### config.mk
export PLATFORM = asap7
export DESIGN_NAME = vdec_hs_crc_check_par
export DESIGN_NICKNAME = d
export VERILOG_FILES = /design/src/rtl/vdec_hs_crc_pkg.sv /design/src/rtl/vdec_hs_crc_step.sv /design/src/rtl/vdec_hs_crc_check_par.sv
export SDC_FILE = /design/constraint.sdc
export NUM_CORES = 1
export LEC_CHECK = 0
export ABC_AREA = 0
export BUFFER_PORTS_ARGS = -buffer_cell BUFx2_ASAP7_75t_R
export CAP_MARGIN = 20
export CORE_MARGIN = 3
export CORE_UTILIZATION = 40
export CORNER = WC
export DETAILED_ROUTE_END_ITERATION = 8
export MAX_ROUTING_LAYER = M5
export PLACE_DENSITY = 0.71
export RECOVER_POWER = 50
export SETUP_SLACK_MARGIN = 50.0
export SLEW_MARGIN = 20
export SYNTH_ARGS = -nofsm -noshare
export SYNTH_HDL_FRONTEND = slang
export SYNTH_SLANG_ARGS = --single-unit
### constraint.sdc
# times in ps, capacitances in fF
create_clock -name clk -period 1436 [get_ports clk]
set_input_delay 287.2 -clock clk [delete_from_list [all_inputs] [get_ports clk]]
set_output_delay 287.2 -clock clk [all_outputs]
set_load 2 [all_outputs]
### src/rtl/vdec_hs_crc_pkg.sv
// ============================================================================
// Module  : vdec_hs_crc_pkg
// Brief   : Shared constants, types and helpers for the parallel HS CRC checker.
// Options : VDEC_HS_CRC_UE_MASK_EN (used by vdec_hs_crc_check_par)
// Rev     : 1.0  initial parallel release
// ============================================================================
`default_nettype none

package vdec_hs_crc_pkg;

   // Default CRC-16/CCITT generator (x^16 term implicit) and zero preset.
   localparam logic [15:0] CRC16_CCITT_POLY = 16'h1021;
   localparam logic [15:0] CRC_INIT_ZERO    = 16'h0000;

   // Group counter is wide enough for INFO_W up to 255 at one bit per clock.
   localparam int GRP_CNT_W = 8;
   // Lane count must represent 0..8 (BPC upper bound).
   localparam int LANE_W    = 4;

   typedef logic [GRP_CNT_W-1:0] grp_cnt_t;

   typedef enum logic [0:0] {
      ST_IDLE = 1'b0,
      ST_RUN  = 1'b1
   } crc_state_t;

   // Number of BPC-wide groups needed to cover len bits: ceil(len/bpc).
   function automatic grp_cnt_t calc_groups(input int len, input int bpc);
      return grp_cnt_t'((len + bpc - 1) / bpc);
   endfunction

endpackage

`default_nettype wire

### src/rtl/vdec_hs_crc_step.sv
// ============================================================================
// Module  : vdec_hs_crc_step
// Brief   : Combinational BPC-bit LFSR CRC step. Lanes at or above 'lanes'
//           pass the CRC through unchanged so a short final group works.
// Rev     : 1.0  initial parallel release
// ============================================================================
`default_nettype none

module vdec_hs_crc_step
   import vdec_hs_crc_pkg::*;
#(
   parameter int               CRC_W = 16,
   parameter logic [CRC_W-1:0] POLY  = CRC16_CCITT_POLY,
   parameter int               BPC   = 1
) (
   input  logic [CRC_W-1:0]  crc_reg,
   input  logic [BPC-1:0]    data,
   input  logic [LANE_W-1:0] lanes,
   output logic [CRC_W-1:0]  crc_next
);

   // chain[i] is the CRC after the first i lanes; chain[0] is the input.
   logic [BPC:0][CRC_W-1:0] chain;

   assign chain[0] = crc_reg;

   for (genvar i = 0; i < BPC; i++) begin : g_lane
      logic             fb;
      logic [CRC_W-1:0] upd;

      assign fb          = chain[i][CRC_W-1] ^ data[i];
      assign upd         = (chain[i] << 1) ^ (fb ? POLY : {CRC_W{1'b0}});
      assign chain[i+1]  = (LANE_W'(i) < lanes) ? upd : chain[i];
   end

   assign crc_next = chain[BPC];

endmodule

`default_nettype wire

### src/rtl/vdec_hs_crc_check_par.sv
// ============================================================================
// Module  : vdec_hs_crc_check_par
// Brief   : Parametrised HS CRC checker. Runs an LFSR CRC over a variable
//           length info field, BPC bits per clock (LSB first), and compares
//           it with the received CRC.
// Options : VDEC_HS_CRC_UE_MASK_EN adds ue_mask; result is XORed with it.
// Rev     : 1.0  initial parallel release
// ============================================================================
`default_nettype none

module vdec_hs_crc_check_par
   import vdec_hs_crc_pkg::*;
#(
   parameter int               INFO_W   = 21,
   parameter int               CRC_W    = 16,
   parameter logic [CRC_W-1:0] POLY     = CRC16_CCITT_POLY,
   parameter logic [CRC_W-1:0] CRC_INIT = CRC_INIT_ZERO,
   parameter int               BPC      = 1,
   parameter int               LEN_W    = 5
) (
   input  logic              clk,
   input  logic              rst,
   input  logic              start,
   input  logic [LEN_W-1:0]  info_len,
   input  logic [INFO_W-1:0] info_bits,
   input  logic [CRC_W-1:0]  crc_bits,
`ifdef VDEC_HS_CRC_UE_MASK_EN
   input  logic [CRC_W-1:0]  ue_mask,
`endif
   output logic              busy,
   output logic              done,
   output logic              crc_match,
   output logic [CRC_W-1:0]  crc_calc
);

   crc_state_t        state;
   crc_state_t        state_nxt;
   logic              last_grp;

   logic [INFO_W-1:0] info_cache;
   logic [CRC_W-1:0]  crc_cache;
   logic [CRC_W-1:0]  crc_reg;
   grp_cnt_t          grp_cnt;
   logic [LEN_W-1:0]  bits_left;

   logic [LEN_W-1:0]  len_clamped;
   grp_cnt_t          groups;
   logic [LANE_W-1:0] lanes;
   logic [CRC_W-1:0]  crc_next;
   logic [CRC_W-1:0]  mask;
   logic [CRC_W-1:0]  crc_final;

   // Lengths beyond the info field are treated as a full-width field.
   assign len_clamped = (info_len > LEN_W'(INFO_W)) ? LEN_W'(INFO_W) : info_len;
   assign groups      = calc_groups(int'(len_clamped), BPC);

   // Only the final group can be partial; it uses the bits still pending.
   assign lanes = (int'(bits_left) >= BPC) ? LANE_W'(BPC) : LANE_W'(bits_left);

   vdec_hs_crc_step #(
      .CRC_W (CRC_W),
      .POLY  (POLY),
      .BPC   (BPC)
   ) u_step (
      .crc_reg  (crc_reg),
      .data     (info_cache[BPC-1:0]),
      .lanes    (lanes),
      .crc_next (crc_next)
   );

`ifdef VDEC_HS_CRC_UE_MASK_EN
   logic [CRC_W-1:0] mask_cache;

   // Capture the UE identity mask together with the rest of the job.
   always_ff @(posedge clk or posedge rst) begin
      if (rst) begin
         mask_cache <= '0;
      end else if (start) begin
         mask_cache <= ue_mask;
      end
   end

   assign mask = mask_cache;
`else
   assign mask = '0;
`endif

   assign crc_final = crc_next ^ mask;

   // State register: IDLE until a start, RUN while groups remain.
   always_ff @(posedge clk or posedge rst) begin
      if (rst) begin
         state <= ST_IDLE;
      end else begin
         state <= state_nxt;
      end
   end

   // Next state: a start always (re)enters RUN, even on the final group.
   always_comb begin
      state_nxt = state;
      case (state)
         ST_IDLE: if (start) state_nxt = ST_RUN;
         ST_RUN: begin
            if (start)         state_nxt = ST_RUN;
            else if (last_grp) state_nxt = ST_IDLE;
         end
         default: state_nxt = ST_IDLE;
      endcase
   end

   // State-decoded outputs; a zero-length job still takes one RUN cycle.
   always_comb begin
      busy     = (state == ST_RUN);
      last_grp = (state == ST_RUN) && (grp_cnt <= grp_cnt_t'(1));
   end

   // Datapath: job load on start, one group per RUN cycle, result on last.
   always_ff @(posedge clk or posedge rst) begin
      if (rst) begin
         info_cache <= '0;
         crc_cache  <= '0;
         crc_reg    <= '0;
         grp_cnt    <= '0;
         bits_left  <= '0;
         done       <= 1'b0;
         crc_match  <= 1'b0;
         crc_calc   <= '0;
      end else begin
         done <= 1'b0;

         // The in-flight job still reports if its last group meets a start.
         if (last_grp) begin
            done      <= 1'b1;
            crc_calc  <= crc_final;
            crc_match <= (crc_final == crc_cache);
         end else if (start) begin
            crc_calc  <= '0;
            crc_match <= 1'b0;
         end

         if (start) begin
            info_cache <= info_bits;
            crc_cache  <= crc_bits;
            crc_reg    <= CRC_INIT;
            grp_cnt    <= groups;
            bits_left  <= len_clamped;
         end else if (state == ST_RUN) begin
            crc_reg    <= crc_next;
            info_cache <= info_cache >> BPC;
            bits_left  <= bits_left - LEN_W'(lanes);
            if (grp_cnt != '0) begin
               grp_cnt <= grp_cnt - grp_cnt_t'(1);
            end
         end
      end
   end

endmodule

`default_nettype wire
==> results of run 1 <==
## metrics by stage
stage	area [sq um]	std cells	power, W	hold slack (ps)	util [%]
finish	77.6	692	0.000139	95.8	47.4
detailed placement	75.1	672	0.000105	95.8	45.9
global route	77.6	692	0.000145	102	47.4
CTS	77.1	688	0.000140	97.2	47.1
floorplan	70.6	552	0.0000989	91.3	-
global placement	75.1	672	0.000104	96.4	45.9
## cells in the mapped netlist
cell type,number
OAI22x1,4
OR3x1,22
AND5x1,1
OA211x2,35
BUFx3,2
AND3x1,6
BUFx2,37
OA222x2,1
TIEHIx1,1
AOI21x1,5
OR5x1,1
OAI21x1,12
XNOR2x2,6
AO22x1,1
AND2x2,12
OR2x2,6
OR4x1,3
OA21x2,36
AO221x1,2
AND4x1,5
AND2x4,1
NAND2x1,55
INVx1,53
XOR2x2,8
DFFASRHQNx1,85
AO21x1,51
AND5x2,1
NOR2x1,14
BUFx6f,2
## layout by cell type (no fill, tap or decap), types with 2 or more instances in the layout
| master | n |
|---|---|
| XOR2x2 | 8 |
| INVx1 | 52 |
| BUFx2 | 69 |
| AOI21x1 | 5 |
| TIEHIx1 | 85 |
| BUFx4 | 9 |
| DFFASRHQNx1 | 85 |
| OA211x2 | 35 |
| AND2x2 | 12 |
| BUFx10 | 2 |
| OR3x1 | 22 |
| OAI22x1 | 4 |
| AO21x1 | 51 |
| AO221x1 | 2 |
| AND3x1 | 6 |
| NOR2x1 | 14 |
| OA21x2 | 36 |
| OR4x1 | 3 |
| INVx6 | 2 |
| OAI21x1 | 12 |
| XNOR2x2 | 6 |
| AND4x1 | 5 |
| INVx5 | 2 |
| NAND2x1 | 55 |
| OR2x2 | 6 |
## worst paths after layout
check / startpoint / end / slack, ps
hold / removal: grp_cnt[7] / grp_cnt[7] / 96
hold reg to reg: grp_cnt[7] / grp_cnt[7] / 96
max in group clk: start / crc_cache[4] / 706
setup reg to reg: bits_left[0] / crc_match / 833
min in group asynchronous: rst / info_cache[16] / 367
setup / recovery: rst / crc_reg[12] / 652
## worst reg2reg max path: cells and delay by family (launching register included)
| family | cells | stage delay, ps |
|---|---|---|
| and+or+nand+nor | 4 | 333 |
| AOI/OAI and AO/OA | 2 | 65 |
| DFF | 1 | 126 |
| xor gates and xnor gates | 1 | 50 |
## power by group
part | total (W) | internal, W | leakage [nW] | switching, W
combinational | 0.0000471 | 0.0000239 | 511 | 0.0000227
clock | 0.0000349 | 0.0000136 | 30.7 | 0.0000213
sequential | 0.0000575 | 0.0000508 | 190 | 0.00000645
## cell families (layout without fill, tap and decap cells)
| group | Yosys count | count (layout) |
|---|---|---|
| AO/OA/AOI/OAI | 147 | 147 |
| XOR/XNOR | 14 | 14 |
| buffers and inverters | 94 | 140 |
| AND/OR/NAND/NOR | 127 | 127 |
| other | 1 | 85 |
| flip-flops | 85 | 85 |
## cell type report
cell class              instances  share of cell area, %
clock buffers                  10                   1.45
clock inverters                 6                   1.13
flip-flops and latches         85                   41.5
multi-input cells             288                   37.6
inverters                      53                   3.01
well taps                      94                   3.53
tie cells                      85                   4.79
repair buffers                 71                   6.94
## layer usage
metal  global-route usage [%]  share of wire, %  vias up
M1                          -                 -     1724
M7                          -                 0        -
M2                       10.2                37     2530
M5                       3.07               7.7        0
M6                          -                 0        0
M3                       8.73                46      251
M4                       1.63               8.7       55
==> impl_metrics.yaml, run 1 <==
detailed_routing:
  wl_per_cell_um: 2.06
  vias: 4560
  drt_pass1_iterations: 4
  m3_length_um: 657
  vias_per_cell: 6.59
  ant_nets: 0
  m2_length_um: 532
  first_iter_violations: 98
  dr_wl_m4_um: 124
  route.detailed.drc: 0
  drt_wl_total_um: 1420
setup_path:
  ff2ff_path_depth: 7
  path_delay_family: "buffers and inverters"
  path_cells: "BUFx2 -> INVx1 -> BUFx2 -> BUFx2 -> BUFx6f"
  cp.required_ps: 1558
  end_kind: "async pin"
  cp_slowest_stage_delay_ps: 271
  worst_path_max_delay_cell: "INVx1"
  worst-path-max-fanout: 49
  criticalPathCategory: "in2async"
  startpoint_type: "input pin"
  cp.depth: 5
  cpMostUsedCell: "BUFx2"
  path_buf_inv: 5
  arrival_ps: 907
timing:
  finalCritPeriodShare_pct: 54.6
  fin_ws_ps: 652
  fmax_mhz: 1270
  relSlewSlack_pct: -105
  setup_viol: 0
  totalNegativeSetupSlack_ps: 0
  finClkSkew_ps: 7.23
  grt_setup_unrepaired: "false"
  drv_slew: 102
  finalHoldViolCount: 0
  fin_crit_ps: 784
  tightest_slew_ps: 657
place:
  dp_hpwl_um: 1040
  gp_congestion: 0.563
  place_ws_ps: 779
  port_buffers: 63
logic_synthesis:
  synth_comb_area_leader: "compound AO/OA/AOI/OAI gates"
  yosys.area_share.adder_pct: 0
  ys_warn_count: 1
  yosys.area_share.simple_pct: 17.3
  yosysTopAreaCell: "DFFASRHQNx1"
  synth-seq-cells: 85
  synth_xor_area_share_pct: 3.36
  synth_area_leaders: "DFFASRHQNx1 (48%), NAND2x1 (7.2%), AO21x1 (6.7%), OA211x2 (6.1%), OA21x2 (5.5%)"
  synth-compound-area-share_pct: 23.0
  netlist_area_sq_um: 66.9
  synthCells: 468
  yosysSeqAreaShare_pct: 48.1
  syn_avg_cell_area_sq_um: 0.143
  synth.distinct_cells: 29
  yosysTopAreaCellShare_pct: 48.1
clock_tree:
  cts_buffers: 9
  cts_tree: "done"
  h-tree-depth: 3
  cts_hold_buf: 0
  cts_resized: 0
  cts.clk_slew.worst_paths_ps: 41
  postCtsSetupBuffers: 0
  cts_buffer_depth: 2
  clk_latency_ps: 98
  clock_sinks: 85
  ctsRootBufferMaster: "BUFx4"
min_path:
  hold_class: "reg2reg"
  hold_path_depth: 2
status:
  status: "finished with violations"
  violations: "slew limit"
layout:
  fillers: 875
  largest_register_ffs: 21
  regArea_sq_um: 32.2
  area_delta_synth_final_pct: 15.9
  fin_nets: 638
  top_register: "info_cache"
  drive_gt1_share_pct: 32.4
  diodes: 0
  multiInputGateArea_sq_um: 29.2
flow_run:
  maxCapViolCount: 0
pwr:
  p_per_area_nw_per_um2: 1800
  vdd_drop_max_mv: 0.501
  p_leak_nw: 731
floorplan:
  die_y_um: 18.9
  rows: 47
  start_util_pct: 40.9
  coreArea_sq_um: 164
  fp.dieW_um: 18.9
  die-area_sq_um: 358
  ios: 64
global_routing:
  grt_max_degree: 52
  grt_usage_pct: 6.25
  gr-total-overflow: 0
  grt_pass1_wl_um: 2230
  grt_pass1_vias: 4261
Note: power is estimated with default switching activity, not from simulation.
==> inputs of run 2 (changes only) <==
- PLACE_DENSITY: 0.71 -> 0.73
- clock period: 1436 -> 710 ps (I/O delays scaled with it)
==> run 2 against run 1 <==
- the run still ends with slew limit unresolved
- sequential cell count unchanged
- worst hold slack lost 26 ps
- first-iteration DRC count down 34%
- count of clock-buffer cells in the layout is 1 higher
- critical path type is now reg2out
- highest routed layer unchanged
==> impl_metrics.yaml, run 2 (synthesized netlist as in run 1, its figures left out) <==
status:
  status: "finished with violations"
  violations: "slew limit"
clock_tree:
  cts_resized: 0
  clk_latency_ps: 95
  cts_buffers: 9
  cts_tree: "done"
  cts_buffer_depth: 2
  cts_hold_buf: 0
  cts.clk_slew.worst_paths_ps: 39
  h-tree-depth: 3
  ctsRootBufferMaster: "BUFx4"
  clock_sinks: 85
  postCtsSetupBuffers: 0
floorplan:
  fp.dieW_um: 18.9
  die-area_sq_um: 358
  die_y_um: 18.9
  start_util_pct: 40.9
  coreArea_sq_um: 164
  rows: 47
  ios: 64
timing:
  fmax_mhz: 1680
  tightest_slew_ps: 434
  grt_setup_unrepaired: "false"
  setup_viol: 0
  relSlewSlack_pct: -35.6
  drv_slew: 45
  finalHoldViolCount: 0
  finalCritPeriodShare_pct: 84.1
  finClkSkew_ps: 6.12
  totalNegativeSetupSlack_ps: 0
  fin_crit_ps: 597
layout:
  multiInputGateArea_sq_um: 29.2
  fillers: 862
  fin_nets: 636
  utilization_pct: 46.8
  diodes: 0
  largest_register_ffs: 21
  area_delta_synth_final_pct: 14.6
  layout_common_cells: "DFFASRHQNx1 (85), TIEHIx1 (85), BUFx2 (69), NAND2x1 (55), INVx1 (52)"
  top_register: "info_cache"
  drive_gt1_share_pct: 32.0
  regArea_sq_um: 32.2
global_routing:
  grt_max_degree: 67
  grt_pass1_vias: 4210
  grt_pass1_wl_um: 2230
  grt_usage_pct: 6.22
  gr-total-overflow: 0
pwr:
  p_per_area_nw_per_um2: 3540
  power.total_w: 0.000272
  p_leak_nw: 718
  vdd_drop_max_mv: 0.948
setup_path:
  worst-path-max-fanout: 29
  startpoint_type: "flip-flop"
  end_kind: "output pin"
  arrival_ps: 455
  cp.required_ps: 568
  criticalPathCategory: "reg2out"
  ff2ff_path_depth: 7
detailed_routing:
  drt_pass1_iterations: 4
  ant_nets: 0
  drt_wl_total_um: 1430
  vias: 4578
  wl_per_cell_um: 2.07
  route.detailed.drc: 0
  vias_per_cell: 6.65
  first_iter_violations: 65
flow_run:
  maxCapViolCount: 0
place:
  port_buffers: 63
  dp_hpwl_um: 1050
  gp_congestion: 0.578
min_path:
  hold_class: "in2reg"
  hold_path_depth: 2
==> run 2: metrics by stage <==
step	setup slack [ps]	instance area [sq um]	hold slack, ps	instances
after CTS	108	76.7	66.3	686
final	113	76.7	69.4	688
after global placement	137	75.2	95.8	672
after detailed placement	127	75.2	97.2	672
after global routing	86.6	76.7	61.8	688
after floorplan	174	70.6	91.3	552
==> run 2: report_power, final <==
group	switching, W	total (W)	internal (W)
clock network	0.0000369	0.0000621	0.0000252
logic	0.0000445	0.0000929	0.0000479
registers	0.0000139	0.000117	0.000103
==> run 2: metal layers <==
metal	up-vias	part of all wire, %	GRT usage [%]	wire [um]
M7	-	0	-	0
M1	1718	-	-	-
M5	0	6.3	2.46	90
M6	0	0	-	0
M2	2561	38	10.5	535
M4	58	8.3	1.46	119
M3	241	48	8.94	680
==> run 2: critical path: stages, from the launching register on <==
cell and delay [ps]:
DFFASRHQNx1 161, INVx2 125, BUFx2 68
==> run 2: worst paths after layout <==
check	startpoint	endpoint	slack (ps)
worst max-delay path	busy	busy	113
worst min-delay path	info_bits[4]	info_cache[4]	69
worst max register to register	bits_left[0]	crc_match	119
worst min register to register	grp_cnt[1]	grp_cnt[1]	99
max in group asynchronous	rst	grp_cnt[1]	299
min in group asynchronous	rst	crc_calc[12]	92
==> run 2: cell type report <==
| class | count | share of cell area, % |
|---|---|---|
| tap | 94 | 3.57 |
| multi-input combinational | 288 | 38.0 |
| inverter | 53 | 3.04 |
| clock inverter | 3 | 0.342 |
| tie | 85 | 4.85 |
| sequential | 85 | 42.0 |
| timing repair buffer | 69 | 6.58 |
| clock buffer | 11 | 1.56 |
==> inputs of run 3 (changes only) <==
- PLACE_DENSITY: 0.73 -> 0.71
- clock period: 710 -> 620 ps (I/O delays scaled with it)
==> run 3 against run 2 <==
- the flow still finishes with violations (slew limit)
- sequential share of layout area decreased by 0.28 points
- clock power increased by 21%
- core utilization increased by 0.31 points
- sequential power increased by 14%
- largest power group unchanged
==> impl_metrics.yaml, run 3 (synthesized netlist as in run 1, its figures left out) <==
status:
  status: "finished with violations"
  violations: "slew limit"
layout:
  diodes: 0
  area_delta_synth_final_pct: 15.4
  drive_gt1_share_pct: 32.8
  largest_register_ffs: 21
  layout_common_cells: "DFFASRHQNx1 (85), TIEHIx1 (85), BUFx2 (73), NAND2x1 (55), INVx1 (52)"
  fin_cells: 694
  top_register: "info_cache"
  fin_nets: 640
  fillers: 850
  fin_area_sq_um: 77.2
detailed_routing:
  vias_per_cell: 6.60
  ant_nets: 0
  drt_pass1_iterations: 4
  drt_wl_total_um: 1430
  first_iter_violations: 150
  route.detailed.drc: 0
  vias: 4583
  wl_per_cell_um: 2.05
setup_path:
  worst_path_max_delay_cell: "DFFASRHQNx1"
  end_kind: "flip-flop"
  arrival_ps: 616
  startpoint_type: "flip-flop"
  cp.required_ps: 683
  path_delay_family: "simple AND/OR/NAND/NOR gates"
  criticalPathCategory: "reg2reg"
  cp_slowest_stage_delay_ps: 113
  path_buf_inv: 1
  path_cells: "AND5x2 -> BUFx3 -> NAND2x1 -> OA21x2 -> AO22x1 -> OR5x1 -> OR4x1 -> OAI21x1"
  worst-path-max-fanout: 18
min_path:
  hold_class: "in2reg"
flow_run:
  maxCapViolCount: 0
floorplan:
  rows: 47
  fp.dieW_um: 18.9
  ios: 64
  die-area_sq_um: 358
  start_util_pct: 40.9
  coreArea_sq_um: 164
  die_y_um: 18.9
timing:
  fmax_mhz: 1810
  fin_crit_ps: 553
  drv_slew: 46
  finalHoldViolCount: 0
  tightest_slew_ps: 444
  totalNegativeSetupSlack_ps: 0
  finalCritPeriodShare_pct: 89.1
  setup_viol: 0
  grt_setup_unrepaired: "false"
  fin_hold_ws_ps: 50.1
  finClkSkew_ps: 7.79
  relSlewSlack_pct: -38.8
clock_tree:
  cts.clk_slew.worst_paths_ps: 42
  clock_sinks: 85
  clk_latency_ps: 95
  cts_hold_buf: 0
  cts_tree: "done"
  cts_buffers: 9
  cts_buffer_depth: 2
  h-tree-depth: 3
  ctsRootBufferMaster: "BUFx4"
global_routing:
  grt_pass1_wl_um: 2240
  grt_max_degree: 66
  grt_pass1_vias: 4279
  gr-total-overflow: 0
  grt_usage_pct: 6.20
pwr:
  p_per_area_nw_per_um2: 4090
  vdd_drop_max_mv: 1.16
  p_leak_nw: 729
place:
  gp_congestion: 0.585
  dp_cells: 675
  port_buffers: 63
  dp_hpwl_um: 1060
  placed_cell_area_sq_um: 75.5
-- run 3: cell types whose count changed in the layout (fill, tap and decap cells not counted), sizes merged --
cell  previous run  this run
INV             56        57
BUF             80        85
-- run 3: path summary, 6_finish.rpt --
path,from,end,slack (ps),cells past startpoint
setup / recovery,bits_left[1],crc_match,67,8
hold / removal,info_bits[5],info_cache[5],50,2
setup reg to reg,bits_left[1],crc_match,67,8
hold reg to reg,grp_cnt[7],grp_cnt[7],99,2
max in group asynchronous,rst,crc_cache[13],284,4
min in group asynchronous,rst,info_cache[18],53,2
-- run 3: where the power goes --
part / internal (W) / switching (W) / total (W)
combinational: 0.0000551 / 0.0000519 / 0.000107
sequential: 0.000118 / 0.0000153 / 0.000133
clock: 0.0000311 / 0.0000443 / 0.0000754
total: 0.000204 / 0.000111 / 0.000316
-- run 3: layout make-up --
type | instances | area [sq um] | share of cell area (%)
clock inverters | 4 | 0.379 | 0.491
repair buffers | 73 | 5.35 | 6.93
clock buffers | 12 | 1.27 | 1.64
flip-flops and latches | 85 | 32.2 | 41.7
inverters | 53 | 2.33 | 3.02
multi-input cells | 288 | 29.2 | 37.8
well taps | 94 | 2.74 | 3.55
tie cells | 85 | 3.72 | 4.82
-- run 3: layer usage --
metal / up-vias / global-route usage, % / routed length (um)
M3: 266 / 8.80 / 653
M1: 1728 / - / -
M7: - / - / 0
M5: 0 / 2.71 / 111
M6: 0 / - / 0
M2: 2533 / 10.3 / 535
M4: 56 / 1.63 / 124
-- run 3: what timing repair did --
item | in CTS | in global routing
pin swaps | 0 | 0
resized for setup | 1 | 0
setup buffers | 0 | 1
endpoints found under the setup margin | 1 | 1
endpoints found under the hold margin | 0 | 0
-- run 3: stage by stage --
| stage | setup WS [ps] | utilization, % | power (W) |
|---|---|---|---|
| floorplan | 102 | - | 0.000228 |
| global placement | 65.6 | 46.1 | 0.000241 |
| detailed placement | 54.2 | 46.1 | 0.000243 |
| CTS | 62.9 | 47.1 | 0.000317 |
| global route | 53.4 | 47.1 | 0.000329 |
| finish | 67.3 | 47.1 | 0.000316 |
